The PDK used here is IHP SG13G2 with a modified .lib file: the timing, capacitance and power values were changed, while the .lef, .gds and wire RC files are unchanged. All results below are for the modified .lib, and differ from what the original PDK gives.

## config.mk

```make
export PLATFORM = ihp-sg13g2
export DESIGN_NAME = bcd2binary_seq
export DESIGN_NICKNAME = d
export VERILOG_FILES = /design/src/rtl/bcd2binary_seq.sv
export SDC_FILE = /design/constraint.sdc
export NUM_CORES = 1
export LEC_CHECK = 0
export BUFFER_PORTS_ARGS = -buffer_cell sg13g2_buf_2
export CORE_MARGIN = 17
export CORE_UTILIZATION = 60
export CTS_CLUSTER_SIZE = 5
export DETAILED_ROUTE_END_ITERATION = 10
export HOLD_SLACK_MARGIN = 0.05
export LIB_FILES = /design/modified/sg13g2_stdcell_typ_1p20V_25C.lib
export PLACE_DENSITY = 0.95
export SETUP_SLACK_MARGIN = 0.4
export SLEW_MARGIN = 20
export SYNTH_ARGS = -nofsm -noshare
export SYNTH_HDL_FRONTEND = slang
export SYNTH_SLANG_ARGS = --single-unit
```

## constraint.sdc

```tcl
create_clock -name clk -period 1.3 [get_ports clk]
set_input_delay 0.065 -clock clk [delete_from_list [all_inputs] [get_ports clk]]
set_output_delay 0.065 -clock clk [all_outputs]
set_load 0.01 [all_outputs]
```

## src/rtl/bcd2binary_seq.sv

```systemverilog
// Sequential BCD-to-binary converter using reverse double-dabble, one bit per clock.
// Illegal digits (>9) skip conversion and report through error with a done pulse.
module bcd2binary_seq #(
    parameter int DIGITS = 2,
    parameter int BIN_W  = 7
) (
    input  logic                clk,
    input  logic                rst,
    input  logic                start,
    input  logic [4*DIGITS-1:0] bcd_in,
    output logic [BIN_W-1:0]    binary_out,
    output logic                busy,
    output logic                done,
    output logic                error
);
    localparam int BCD_W = 4 * DIGITS;
    localparam int CNT_W = (BIN_W > 1) ? $clog2(BIN_W) : 1;
    localparam logic [CNT_W-1:0] LAST_ITER = CNT_W'(BIN_W - 1);

    function automatic longint pow10(input int n);
        longint r;
        r = 1;
        for (int i = 0; i < n; i++) r = r * 10;
        return r;
    endfunction

    if ((64'd1 << BIN_W) < pow10(DIGITS)) begin : g_width_check
        $error("BIN_W too small to hold the largest DIGITS-digit BCD value");
    end

    typedef enum logic [1:0] {IDLE, CONVERT, FINISH} state_t;

    state_t           state_q, state_d;
    logic [CNT_W-1:0] cnt_q, cnt_d;
    logic [BCD_W-1:0] bcd_q, bcd_d, bcd_shift;
    logic [BIN_W-1:0] bin_q, bin_d, bin_shift;
    logic [BIN_W-1:0] out_q, out_d;
    logic             err_q, err_d;
    logic             bad_digit;

    // A digit is >= 8 exactly when its top bit is set; each digit is corrected independently.
    function automatic logic [BCD_W-1:0] correct_digits(input logic [BCD_W-1:0] v);
        logic [BCD_W-1:0] r;
        r = v;
        for (int i = 0; i < DIGITS; i++) begin
            if (v[4*i+3]) r[4*i +: 4] = v[4*i +: 4] - 4'd3;
        end
        return r;
    endfunction

    always_comb begin
        bad_digit = 1'b0;
        for (int i = 0; i < DIGITS; i++) begin
            if (bcd_in[4*i +: 4] > 4'd9) bad_digit = 1'b1;
        end
    end

    assign bin_shift = {bcd_q[0], bin_q[BIN_W-1:1]};
    assign bcd_shift = correct_digits({1'b0, bcd_q[BCD_W-1:1]});

    always_comb begin
        state_d = state_q;
        cnt_d   = cnt_q;
        bcd_d   = bcd_q;
        bin_d   = bin_q;
        out_d   = out_q;
        err_d   = err_q;
        unique case (state_q)
            IDLE: begin
                if (start) begin
                    if (bad_digit) begin
                        err_d   = 1'b1;
                        state_d = FINISH;
                    end else begin
                        bcd_d   = bcd_in;
                        bin_d   = '0;
                        cnt_d   = '0;
                        err_d   = 1'b0;
                        state_d = CONVERT;
                    end
                end
            end
            CONVERT: begin
                bcd_d = bcd_shift;
                bin_d = bin_shift;
                cnt_d = cnt_q + CNT_W'(1);
                if (cnt_q == LAST_ITER) begin
                    out_d   = bin_shift;
                    state_d = FINISH;
                end
            end
            FINISH: state_d = IDLE;
            default: state_d = IDLE;
        endcase
    end

    always_ff @(posedge clk) begin
        if (rst) begin
            state_q <= IDLE;
            cnt_q   <= '0;
            bcd_q   <= '0;
            bin_q   <= '0;
            out_q   <= '0;
            err_q   <= 1'b0;
        end else begin
            state_q <= state_d;
            cnt_q   <= cnt_d;
            bcd_q   <= bcd_d;
            bin_q   <= bin_d;
            out_q   <= out_d;
            err_q   <= err_d;
        end
    end

    assign binary_out = out_q;
    assign error      = err_q;
    assign busy       = (state_q != IDLE);
    assign done       = (state_q == FINISH);
endmodule

```

## ihp-sg13g2_excerpts/config.mk

```make
# Excerpt of ihp-sg13g2/config.mk
# A value set with ?= is a default, which the design's own settings replace.
export DONT_USE_CELLS += \
sg13g2_lgcp_1 \
sg13g2_sighold \
sg13g2_slgcp_1 \
sg13g2_dfrbp_2
export MIN_ROUTING_LAYER    ?= Metal2
export MAX_ROUTING_LAYER    ?= Metal5
```

## ihp-sg13g2_excerpts/tech.lef

```lef
# Excerpt of ihp-sg13g2/lef/sg13g2_tech.lef
LAYER Metal2
  TYPE ROUTING ;
  DIRECTION VERTICAL ;
  PITCH 0.48 ;
  WIDTH 0.20 ;
END Metal2
LAYER Metal3
  TYPE ROUTING ;
  DIRECTION HORIZONTAL ;
  PITCH 0.42 ;
  WIDTH 0.20 ;
END Metal3
LAYER Metal4
  TYPE ROUTING ;
  DIRECTION VERTICAL ;
  PITCH 0.48 ;
  WIDTH 0.20 ;
END Metal4
LAYER Metal5
  TYPE ROUTING ;
  DIRECTION HORIZONTAL ;
  PITCH 0.42 ;
  WIDTH 0.20 ;
END Metal5
# Excerpt of ihp-sg13g2/lef/sg13g2_stdcell.lef
SITE CoreSite
  CLASS CORE ;
  SIZE 0.48 BY 3.78 ;
END CoreSite
```

## ihp-sg13g2_excerpts/setRC.tcl

```tcl
# Excerpt of ihp-sg13g2/setRC.tcl
# kohm/um and pF/um, for estimates until the routed wires are extracted.
set_layer_rc -layer Metal2 -resistance 2.53519E-03 -capacitance 1.69121E-04
set_layer_rc -layer Metal3 -resistance 1.54329E-03 -capacitance 1.82832E-04
set_layer_rc -layer Metal4 -resistance 6.31424E-04 -capacitance 1.66454E-04
set_layer_rc -layer Metal5 -resistance 6.84051E-04 -capacitance 8.57431E-05
set_wire_rc -signal -resistance 2.07259E-03 -capacitance 1.73072E-04
set_wire_rc -clock -resistance 2.48603E-03 -capacitance 1.44812E-04
```

## ihp-sg13g2_excerpts/modified/cells.lib

```liberty
/* modified .lib (not the original values) */
/* An excerpt, not the whole library; the values are the modified ones that the flow read. Cells:
   for some kinds of gate, the type with the most instances after synthesis. Some cells of the worst
   setup path after layout are included. Some of that path's arcs have their delay table, with only
   the index points near the path's slews and loads. Of an arc's conditions, only those that set its
   delay on the path are kept. The other tables are samples, cut to their first index points. Other
   cells, attributes and tables are omitted. */
/* /design/modified/sg13g2_stdcell_typ_1p20V_25C.lib (modified) */
library (sg13g2_stdcell_typ_1p20V_25C) {
  delay_model : table_lookup;
  capacitive_load_unit (1,pf);
  leakage_power_unit : "1pW";
  time_unit : "1ns";
  voltage_unit : "1V";
  nom_voltage : 1.2;
  power_lut_template (POWER_7x7ds1) {
    variable_1 : input_transition_time;
    variable_2 : total_output_net_capacitance;
  }
  lu_table_template (TIMING_DELAY_7x7ds1) {
    variable_1 : input_net_transition;
    variable_2 : total_output_net_capacitance;
  }
  power_lut_template (passive_POWER_7x1ds1) {
    variable_1 : input_transition_time;
  }
  cell (sg13g2_a21oi_1) {
    area : 9.072;
    cell_leakage_power : 154.544;
    pin (Y) {
      direction : "output";
      function : "!((A1*A2)+B1)";
      internal_power () {
        related_pin : "B1";
        rise_power (POWER_7x7ds1) {
          index_1 ("0.0186, 0.0966, 0.174");
          index_2 ("0.001, 0.0234");
          values ( \
            "0.00141106, 0.0016926", \
            "0.00137366, 0.00153601", \
            "0.00147055, 0.00148784" \
          );
        }
      }
    }
    pin (A1) {
      direction : "input";
      capacitance : 0.00262211;
    }
    pin (A2) {
      direction : "input";
      capacitance : 0.00265306;
    }
    pin (B1) {
      direction : "input";
      capacitance : 0.00250411;
    }
  }
  cell (sg13g2_a221oi_1) {
    area : 14.5152;
    pin (Y) {
      direction : "output";
      function : "!((A1*A2)+(B1*B2)+C1)";
      timing () {
        related_pin : "B2";
        timing_sense : negative_unate;
        timing_type : combinational;
        when : "(A1 * !A2 * B1 * !C1)";
        cell_rise (TIMING_DELAY_7x7ds1) {
          index_1 ("0.0186, 0.0966");
          index_2 ("0.001, 0.0234");
          values ( \
            "0.0901622, 0.257796", \
            "0.114464, 0.283576" \
          );
        }
      }
    }
    pin (A1) {
      direction : "input";
      capacitance : 0.0025809;
    }
    pin (A2) {
      direction : "input";
      capacitance : 0.00261215;
    }
    pin (B1) {
      direction : "input";
      capacitance : 0.00254434;
    }
    pin (B2) {
      direction : "input";
      capacitance : 0.00262791;
    }
    pin (C1) {
      direction : "input";
      capacitance : 0.00248463;
    }
  }
  cell (sg13g2_and3_1) {
    area : 12.7008;
    cell_leakage_power : 175.994;
    pin (X) {
      direction : "output";
      function : "(A*B*C)";
      timing () {
        related_pin : "A";
        timing_sense : positive_unate;
        timing_type : combinational;
        cell_rise (TIMING_DELAY_7x7ds1) {
          index_1 ("0.0186, 0.0966, 0.174");
          index_2 ("0.001, 0.0234");
          values ( \
            "0.0925974, 0.170473", \
            "0.125351, 0.203753", \
            "0.149194, 0.229177" \
          );
        }
      }
    }
    pin (A) {
      direction : "input";
      capacitance : 0.00238358;
    }
    pin (B) {
      direction : "input";
      capacitance : 0.00236355;
    }
    pin (C) {
      direction : "input";
      capacitance : 0.00237113;
    }
  }
  cell (sg13g2_buf_1) {
    area : 7.2576;
    cell_leakage_power : 219.531;
    pin (X) {
      direction : "output";
      function : "A";
    }
    pin (A) {
      direction : "input";
      capacitance : 0.0027387;
    }
  }
  cell (sg13g2_buf_2) {
    area : 9.072;
    pin (X) {
      direction : "output";
      function : "A";
      timing () {
        related_pin : "A";
        timing_sense : positive_unate;
        timing_type : combinational;
        cell_rise (TIMING_DELAY_7x7ds1) {
          index_1 ("0.0186, 0.0966");
          index_2 ("0.001, 0.0468");
          values ( \
            "0.0527042, 0.11863", \
            "0.0878979, 0.15484" \
          );
        }
      }
    }
    pin (A) {
      direction : "input";
      capacitance : 0.0031693;
    }
  }
  cell (sg13g2_buf_4) {
    area : 14.5152;
    pin (X) {
      direction : "output";
      function : "A";
      timing () {
        related_pin : "A";
        timing_sense : positive_unate;
        timing_type : combinational;
        cell_rise (TIMING_DELAY_7x7ds1) {
          index_1 ("0.0186, 0.0966");
          index_2 ("0.001, 0.0936");
          values ( \
            "0.0666109, 0.137684", \
            "0.105808, 0.177993" \
          );
        }
      }
    }
    pin (A) {
      direction : "input";
      capacitance : 0.0044796;
    }
  }
  cell (sg13g2_dfrbpq_1) {
    area : 48.9888;
    cell_leakage_power : 592.199;
    pin (Q) {
      direction : "output";
      function : "IQ";
    }
    pin (CLK) {
      direction : "input";
      capacitance : 0.00299125;
      internal_power () {
        rise_power (passive_POWER_7x1ds1) {
          index_1 ("0.0186, 0.0966, 0.174");
          values ( \
            "0.00751182, 0.00724914, 0.00726709" \
          );
        }
      }
    }
    pin (D) {
      direction : "input";
      capacitance : 0.00153319;
    }
    pin (RESET_B) {
      direction : "input";
      capacitance : 0.00549359;
    }
    ff (IQ,IQN) {
      clear : "RESET_B'";
      clocked_on : "CLK";
      next_state : "D";
    }
  }
  cell (sg13g2_dfrbpq_2) {
    area : 50.8032;
    pin (Q) {
      direction : "output";
      function : "IQ";
      timing () {
        related_pin : "CLK";
        timing_sense : non_unate;
        timing_type : rising_edge;
        cell_rise (TIMING_DELAY_7x7ds1) {
          index_1 ("0.0186, 0.0966, 0.174");
          index_2 ("0.001, 0.0468");
          values ( \
            "0.167479, 0.239245", \
            "0.205028, 0.276785", \
            "0.230715, 0.302456" \
          );
        }
      }
    }
    pin (CLK) {
      direction : "input";
      capacitance : 0.00300138;
    }
    pin (D) {
      direction : "input";
      capacitance : 0.00153714;
    }
    pin (RESET_B) {
      direction : "input";
      capacitance : 0.00554118;
    }
    ff (IQ,IQN) {
      clear : "RESET_B'";
      clocked_on : "CLK";
      next_state : "D";
    }
  }
  cell (sg13g2_inv_1) {
    area : 5.4432;
    cell_leakage_power : 99.5451;
    pin (Y) {
      direction : "output";
      function : "!(A)";
      timing () {
        related_pin : "A";
        timing_sense : negative_unate;
        timing_type : combinational;
        cell_rise (TIMING_DELAY_7x7ds1) {
          index_1 ("0.0186, 0.0966");
          index_2 ("0.001, 0.0234, 0.039");
          values ( \
            "0.0141896, 0.0585789, 0.0884145", \
            "0.027485, 0.0878915, 0.118916" \
          );
        }
      }
    }
    pin (A) {
      direction : "input";
      capacitance : 0.00309685;
    }
  }
  cell (sg13g2_mux2_1) {
    area : 18.144;
    cell_leakage_power : 302.997;
    pin (X) {
      direction : "output";
      function : "(!S*A0)+(S*A1)";
      timing () {
        related_pin : "A0";
        timing_sense : positive_unate;
        timing_type : combinational;
        cell_rise (TIMING_DELAY_7x7ds1) {
          index_1 ("0.0186, 0.0966");
          index_2 ("0.001, 0.0234, 0.039");
          values ( \
            "0.0645429, 0.122237, 0.158501", \
            "0.0935559, 0.151521, 0.187865" \
          );
        }
      }
    }
    pin (A0) {
      direction : "input";
      capacitance : 0.00219663;
    }
    pin (A1) {
      direction : "input";
      capacitance : 0.00227884;
    }
    pin (S) {
      direction : "input";
      capacitance : 0.00398974;
    }
  }
  cell (sg13g2_nand2_1) {
    area : 7.2576;
    cell_leakage_power : 164.929;
    pin (Y) {
      direction : "output";
      function : "!(A*B)";
      timing () {
        related_pin : "A";
        timing_sense : negative_unate;
        timing_type : combinational;
        cell_rise (TIMING_DELAY_7x7ds1) {
          index_1 ("0.0186, 0.0966, 0.174");
          index_2 ("0.001, 0.0234, 0.039");
          values ( \
            "0.0188559, 0.072094, 0.10798", \
            "0.0362756, 0.107496, 0.144662", \
            "0.0449688, 0.135546, 0.17715" \
          );
        }
      }
      internal_power () {
        related_pin : "B";
        rise_power (POWER_7x7ds1) {
          index_1 ("0.0186, 0.0966");
          index_2 ("0.001, 0.0234, 0.039");
          values ( \
            "0.00140025, 0.00150616, 0.00148844", \
            "0.00129074, 0.00140844, 0.00141217" \
          );
        }
      }
    }
    pin (A) {
      direction : "input";
      capacitance : 0.00314566;
    }
    pin (B) {
      direction : "input";
      capacitance : 0.00324615;
    }
  }
  cell (sg13g2_nor2_1) {
    area : 7.2576;
    cell_leakage_power : 106.971;
    pin (Y) {
      direction : "output";
      function : "!(A+B)";
    }
    pin (A) {
      direction : "input";
      capacitance : 0.00285824;
    }
    pin (B) {
      direction : "input";
      capacitance : 0.00274392;
    }
  }
  cell (sg13g2_nor2b_2) {
    area : 12.7008;
    pin (Y) {
      direction : "output";
      function : "!(A+!B_N)";
      timing () {
        related_pin : "B_N";
        timing_sense : positive_unate;
        timing_type : combinational;
        cell_rise (TIMING_DELAY_7x7ds1) {
          index_1 ("0.0186, 0.0966");
          index_2 ("0.001, 0.0468, 0.078");
          values ( \
            "0.0659881, 0.179745, 0.255175", \
            "0.0979306, 0.211787, 0.287456" \
          );
        }
      }
    }
    pin (A) {
      direction : "input";
      capacitance : 0.00533135;
    }
    pin (B_N) {
      direction : "input";
      capacitance : 0.00251964;
    }
  }
  cell (sg13g2_o21ai_1) {
    area : 9.072;
    cell_leakage_power : 159.566;
    pin (Y) {
      direction : "output";
      function : "!((A1+A2)*B1)";
      timing () {
        related_pin : "A1";
        timing_sense : negative_unate;
        timing_type : combinational;
        cell_rise (TIMING_DELAY_7x7ds1) {
          index_1 ("0.0186, 0.0966");
          index_2 ("0.001, 0.0234, 0.039");
          values ( \
            "0.0501311, 0.16772, 0.248238", \
            "0.0715112, 0.192024, 0.272754" \
          );
        }
      }
    }
    pin (A1) {
      direction : "input";
      capacitance : 0.00360756;
    }
    pin (A2) {
      direction : "input";
      capacitance : 0.00357444;
    }
    pin (B1) {
      direction : "input";
      capacitance : 0.0034343;
    }
  }
  cell (sg13g2_tiehi) {
    area : 7.2576;
    cell_leakage_power : 67.9373;
    pin (L_HI) {
      direction : "output";
      function : "1";
    }
  }
  cell (sg13g2_xnor2_1) {
    area : 14.5152;
    cell_leakage_power : 268.778;
    pin (Y) {
      direction : "output";
      function : "!(A^B)";
      timing () {
        related_pin : "A";
        timing_sense : non_unate;
        timing_type : combinational;
        cell_rise (TIMING_DELAY_7x7ds1) {
          index_1 ("0.0186, 0.0966");
          index_2 ("0.001, 0.0234");
          values ( \
            "0.0462367, 0.158453", \
            "0.0696471, 0.185796" \
          );
        }
      }
    }
    pin (A) {
      direction : "input";
      capacitance : 0.00567801;
    }
    pin (B) {
      direction : "input";
      capacitance : 0.00513919;
    }
  }
}
```

The following results are with the modified .lib, not the original.
* Cells and area after synthesis, for the excerpt's cell types
** Cells by type
- dfrbpq_1 :: number 27, area 1322.7 µm²
- a21oi_1 :: number 25, area 226.8 µm²
- nand2_1 :: number 23, area 166.9 µm²
- a221oi_1 :: number 8, area 116.1 µm²
- nor2_1 :: number 7, area 50.8 µm²
- buf_1 :: number 6, area 43.5 µm²
- inv_1 :: number 6, area 32.7 µm²
- o21ai_1 :: number 3, area 27.2 µm²
- xnor2_1 :: number 2, area 29.0 µm²
- and3_1 :: number 2, area 25.4 µm²
- mux2_1 :: number 1, area 18.1 µm²
- buf_4 :: number 1, area 14.5 µm²
- buf_2 :: number 1, area 9.1 µm²
- tiehi :: number 1, area 7.3 µm²
- other types (10) :: number 35, area 346.5 µm²
- all cells :: number 148, area 2436.7 µm²

* Slew, load and delay along the final worst setup path
Loads are pin plus wire capacitance. Wire resistance can move a delay away from a plain table lookup.
** Start of the path
- Path type :: register to register
- Clock arrival at the launching flip-flop :: 0.2027 ns
** Arc by arc
- dfrbpq_2 :: arc CLK to Q, transitions rise to rise, input wire delay 0.0000 ns, slew at the input 0.0732 ns, load 0.0158 pF, cell delay 0.2169 ns, output arrival 0.4196 ns
- buf_4 :: arc A to X, transitions rise to rise, input wire delay 0.0001 ns, slew at the input 0.0451 ns, load 0.0335 pF, cell delay 0.1047 ns, output arrival 0.5244 ns
- nor2b_2 :: arc B_N to Y, transitions rise to rise, input wire delay 0.0005 ns, slew at the input 0.0461 ns, load 0.0208 pF, cell delay 0.1262 ns, output arrival 0.6511 ns
- buf_2 :: arc A to X, transitions rise to rise, input wire delay 0.0004 ns, slew at the input 0.0842 ns, load 0.0336 pF, cell delay 0.1296 ns, output arrival 0.7811 ns
- a21oi_1 :: arc B1 to Y, transitions rise to fall, input wire delay 0.0004 ns, slew at the input 0.0737 ns, load 0.0095 pF, cell delay 0.0536 ns, output arrival 0.8352 ns
- a221oi_1 :: arc B2 to Y, transitions fall to rise, input wire delay 0.0002 ns, slew at the input 0.0667 ns, load 0.0029 pF, cell delay 0.1194 ns, output arrival 0.9547 ns
** End of the path
- Data arrival time :: 0.9547 ns
- Data required time :: 1.3733 ns
- Slack :: 0.4186 ns

The following results are with the modified .lib, not the original.
==> results.md <==
* Status: complete, no violations
* GRT overflow at 0
* Startpoint type of the worst setup path: flop
* Cell Pwr Density at between 300 and 400 mW/mm²
* Post-synthesis sequential area ratio at ~54%
* RSZ-0062 raised after global routing: true
* Via count at between 1,000 and 1,500
* Vias in the first global route at 1,191
* Setup_tns at 0 ns
* Simple-gate share of the synthesized area at between 20% and 30%
* Initial core utilization at 63.6%
* Max incr delay on CP at about 0.22 ns
* Area growth from synthesis to layout at 25.8%
* Cell type with the largest total area after synthesis: dfrbpq_1
* DR WL Metal3 at 1680 µm
* Std cell rows at 16
* F_max at 1.13 GHz
* Wire per inst at between 20 and 25 µm
* Drt drc at 0
* Main combinational cell family by area after synthesis: simple AND/OR/NAND/NOR gates
* Max clock buf depth at 2
* Die Footprint at between 0.009 and 0.01 mm²
* Root buffer cell: buf_2
* Final antenna-violating net count at 0
* Ratio of cells with drive above 1 in the final layout at about a fifth
* Final Cycle Share at around two thirds
* CTS Buf Count at 5
* Crit path kind: flop to flop
* DR iter-0 viols at 125
* Mapped cell area at 0.00244 mm²
* Die width at ~98 µm
* Reg2reg path depth at 5
* Worst setup EP type: flop
* Top cell type's share of synthesized area at 54.3%
* First-pass GRT wire length at around 7700 µm
* CP Max Fanout at 8
* Slew headroom at between 90 and 100%
* Final period demand of the worst path at about 0.88 ns
* FF+latch count, synth at 27
* Crit path max-delay family: buffers and inverters
* Via density per instance at about 6
* Post-DP Area at 0.00281 mm²
* Well-Tap Cells at 0
* Max rail drop VDD at between 4 and 5 mV
* Slowest cell on the critical path: dfrbpq_2
* Final Cell Area at 0.00307 mm²
* Chip Height at approximately 100 µm
* Critical path cell sequence: buf_4, nor2b_2, buf_2, a21oi_1, a221oi_1
* Clock slew at reported path FFs at ~0.08 ns
* Final setup margin at around 0.42 ns
* Metal2 WL at approximately 2700 µm
* Routed wire length at about 4800 µm
* CTS tree: built
* Total leakage power at around 89 nW
* Max Cap Violations at 0
* Syn Inst Count at between 100 and 150
* Mux share of post-synthesis cell area at 0.745%
* Gp weighted congestion at between 0.4 and 0.5
* CTS H-tree lvls at 2
* Hold Fails Final Rpt at 0
* Nets at roughly 230
* PnR Total Power at between 1 and 1.5 mW
* Syn Area/Cell at around 16 µm²
* Reg-to-reg endpoint: bcd_q[6]$_SDFFE_PP0P_
* Max-fanout violation count at 0
* Final setup fails at 0
* I/O Pins at 21
* XOR/XNOR Fraction of Synth Area at around 1.8%
* Critical path buffer and inverter count at 2
* Core area at 0.00383 mm²
* Pin count of the biggest net entering global routing at 9
* Number of cells on the worst hold path at 3
* Ranking of synthesized cells by area: dfrbpq_1 54%, a21oi_1 9.3%, nand2_1 6.9%, a221oi_1 4.8%, nand2b_1 4.1%
* DP HPWL at about 3400 µm
* Port Buffers at 20
* CP required at 1.37 ns
* Antenna fix cells at 0
* Min-Delay Startpoint: bcd_in[1]
* Clock sinks at 27
* Synth cell types at 24
* Commonest non-fill, non-tap cells in the layout: 33 x buf_2, 27 x tiehi, 24 x a21oi_1, 24 x dfrbpq_1, 23 x nand2_1
* Worst R2R Start: state_q[0]$_SDFFE_PP0P_
* Fin util at 80.0%
* Clock Latency Late Sink at about 0.21 ns
* Crit path DAT at 0.95 ns
* Final Skew at 0.00621 ns
* Commonest non-fill, non-tap cell in the layout: buf_2
* Final Slew Violations at 0
* Hold Crit Class: input pin to flop
* Pre-CTS setup slack at ~0.26 ns
* WL Metal4 at 400 µm
* Initial antenna violation count at 0
* R2R Setup Slk at between 0.4 and 0.5 ns
* Compound-Gate Fraction of Synth Area at 16.6%
* Aggregate global-route resource usage at around 7.5%
* Ys Warns at 1
* First-pass detailed-route iteration total at 4
* Tightest Pin Transition at 0.199 ns
* Hold worst-path end: bcd_q[1]$_SDFFE_PP0P_
[registers in the layout, summed over array words and instances (netlist names)]
name	count
bin_q	6
binary_out	7
bcd_q	8
state_q	2
error	1
cnt_q	3
[Yosys cell counts (all sizes together)]
library cell / n
nor2b: 3
a221oi: 8
nor2: 7
and3: 2
dfrbpq: 27
nor4: 1
mux2: 1
nand2b: 11
nor3: 5
nand2: 23
xor2: 1
nand3: 9
a21oi: 25
a21o: 1
o21ai: 3
buf: 8
nand3b: 2
a22oi: 2
tiehi: 1
xnor2: 2
inv: 6
[final cells by class]
class                           instances  area, µm²
Multi-Input combinational cell        106       1030
Sequential cell                        27       1330
Tie cell                               27        196
Inverter                                6       32.7
Clock buffer                            6       54.4
Timing Repair Buffer                   44        430
Fill cell                             151        766
[where the power goes]
part,internal (mW),switching (mW)
registers,0.786,0.0208
clock network,0.0554,0.179
logic,0.0508,0.0930
[repair_timing]
action	in CTS	in global routing
gates resized for setup	5	9
hold buffers	4	2
hold endpoints to repair	8	2
setup buffers	5	3
endpoints found under the setup margin	19	20
pin swaps	2	1
cloned	0	0
[tightest hold or removal path: stages]
cell	delay [ns]
buf_2	0.06
a21oi_2	0.05
a221oi_1	0.06
[through the flow]
| stage | hold WS, ns | cells |
|---|---|---|
| floorplan | 0.117 | 174 |
| global placement | 0.240 | 196 |
| detailed placement | 0.245 | 196 |
| CTS | 0.0549 | 211 |
| global route | 0.0537 | 216 |
| finish | 0.0641 | 216 |
[cell families after synthesis]
group / Yosys count
other: 1
flip-flops: 27
multiplexers: 1
buffers and inverters: 14
AND/OR/NAND/NOR: 63
AO/OA/AOI/OAI: 39
XOR/XNOR: 3
[how the worst max path moves through the flow]
stage                                       start                          to  slack, ns  cells past startpoint
after global placement    state_q[0]$_SDFFE_PP0P_       bcd_q[5]$_SDFFE_PP0P_       0.31                      5
after CTS                 state_q[0]$_SDFFE_PP0P_       bin_q[5]$_SDFFE_PP0P_       0.42                      5
after detailed placement  state_q[0]$_SDFFE_PP0P_       bcd_q[5]$_SDFFE_PP0P_       0.26                      5
after floorplan           state_q[0]$_SDFFE_PP0P_  binary_out[4]$_SDFFE_PP0P_       0.48                      5
final                     state_q[0]$_SDFFE_PP0P_       bcd_q[6]$_SDFFE_PP0P_       0.42                      5
after global routing      state_q[0]$_SDFFE_PP0P_       bcd_q[1]$_SDFFE_PP0P_       0.37                      5
[routing by layer]
layer	share of wire, %	vias to the layer above	global-route usage (%)
Metal3	35	63	9.52
Metal5	0	-	0
Metal1	-	647	-
Metal4	8.3	0	0
Metal2	57	563	22.0
(Power assumes the default switching activity.)
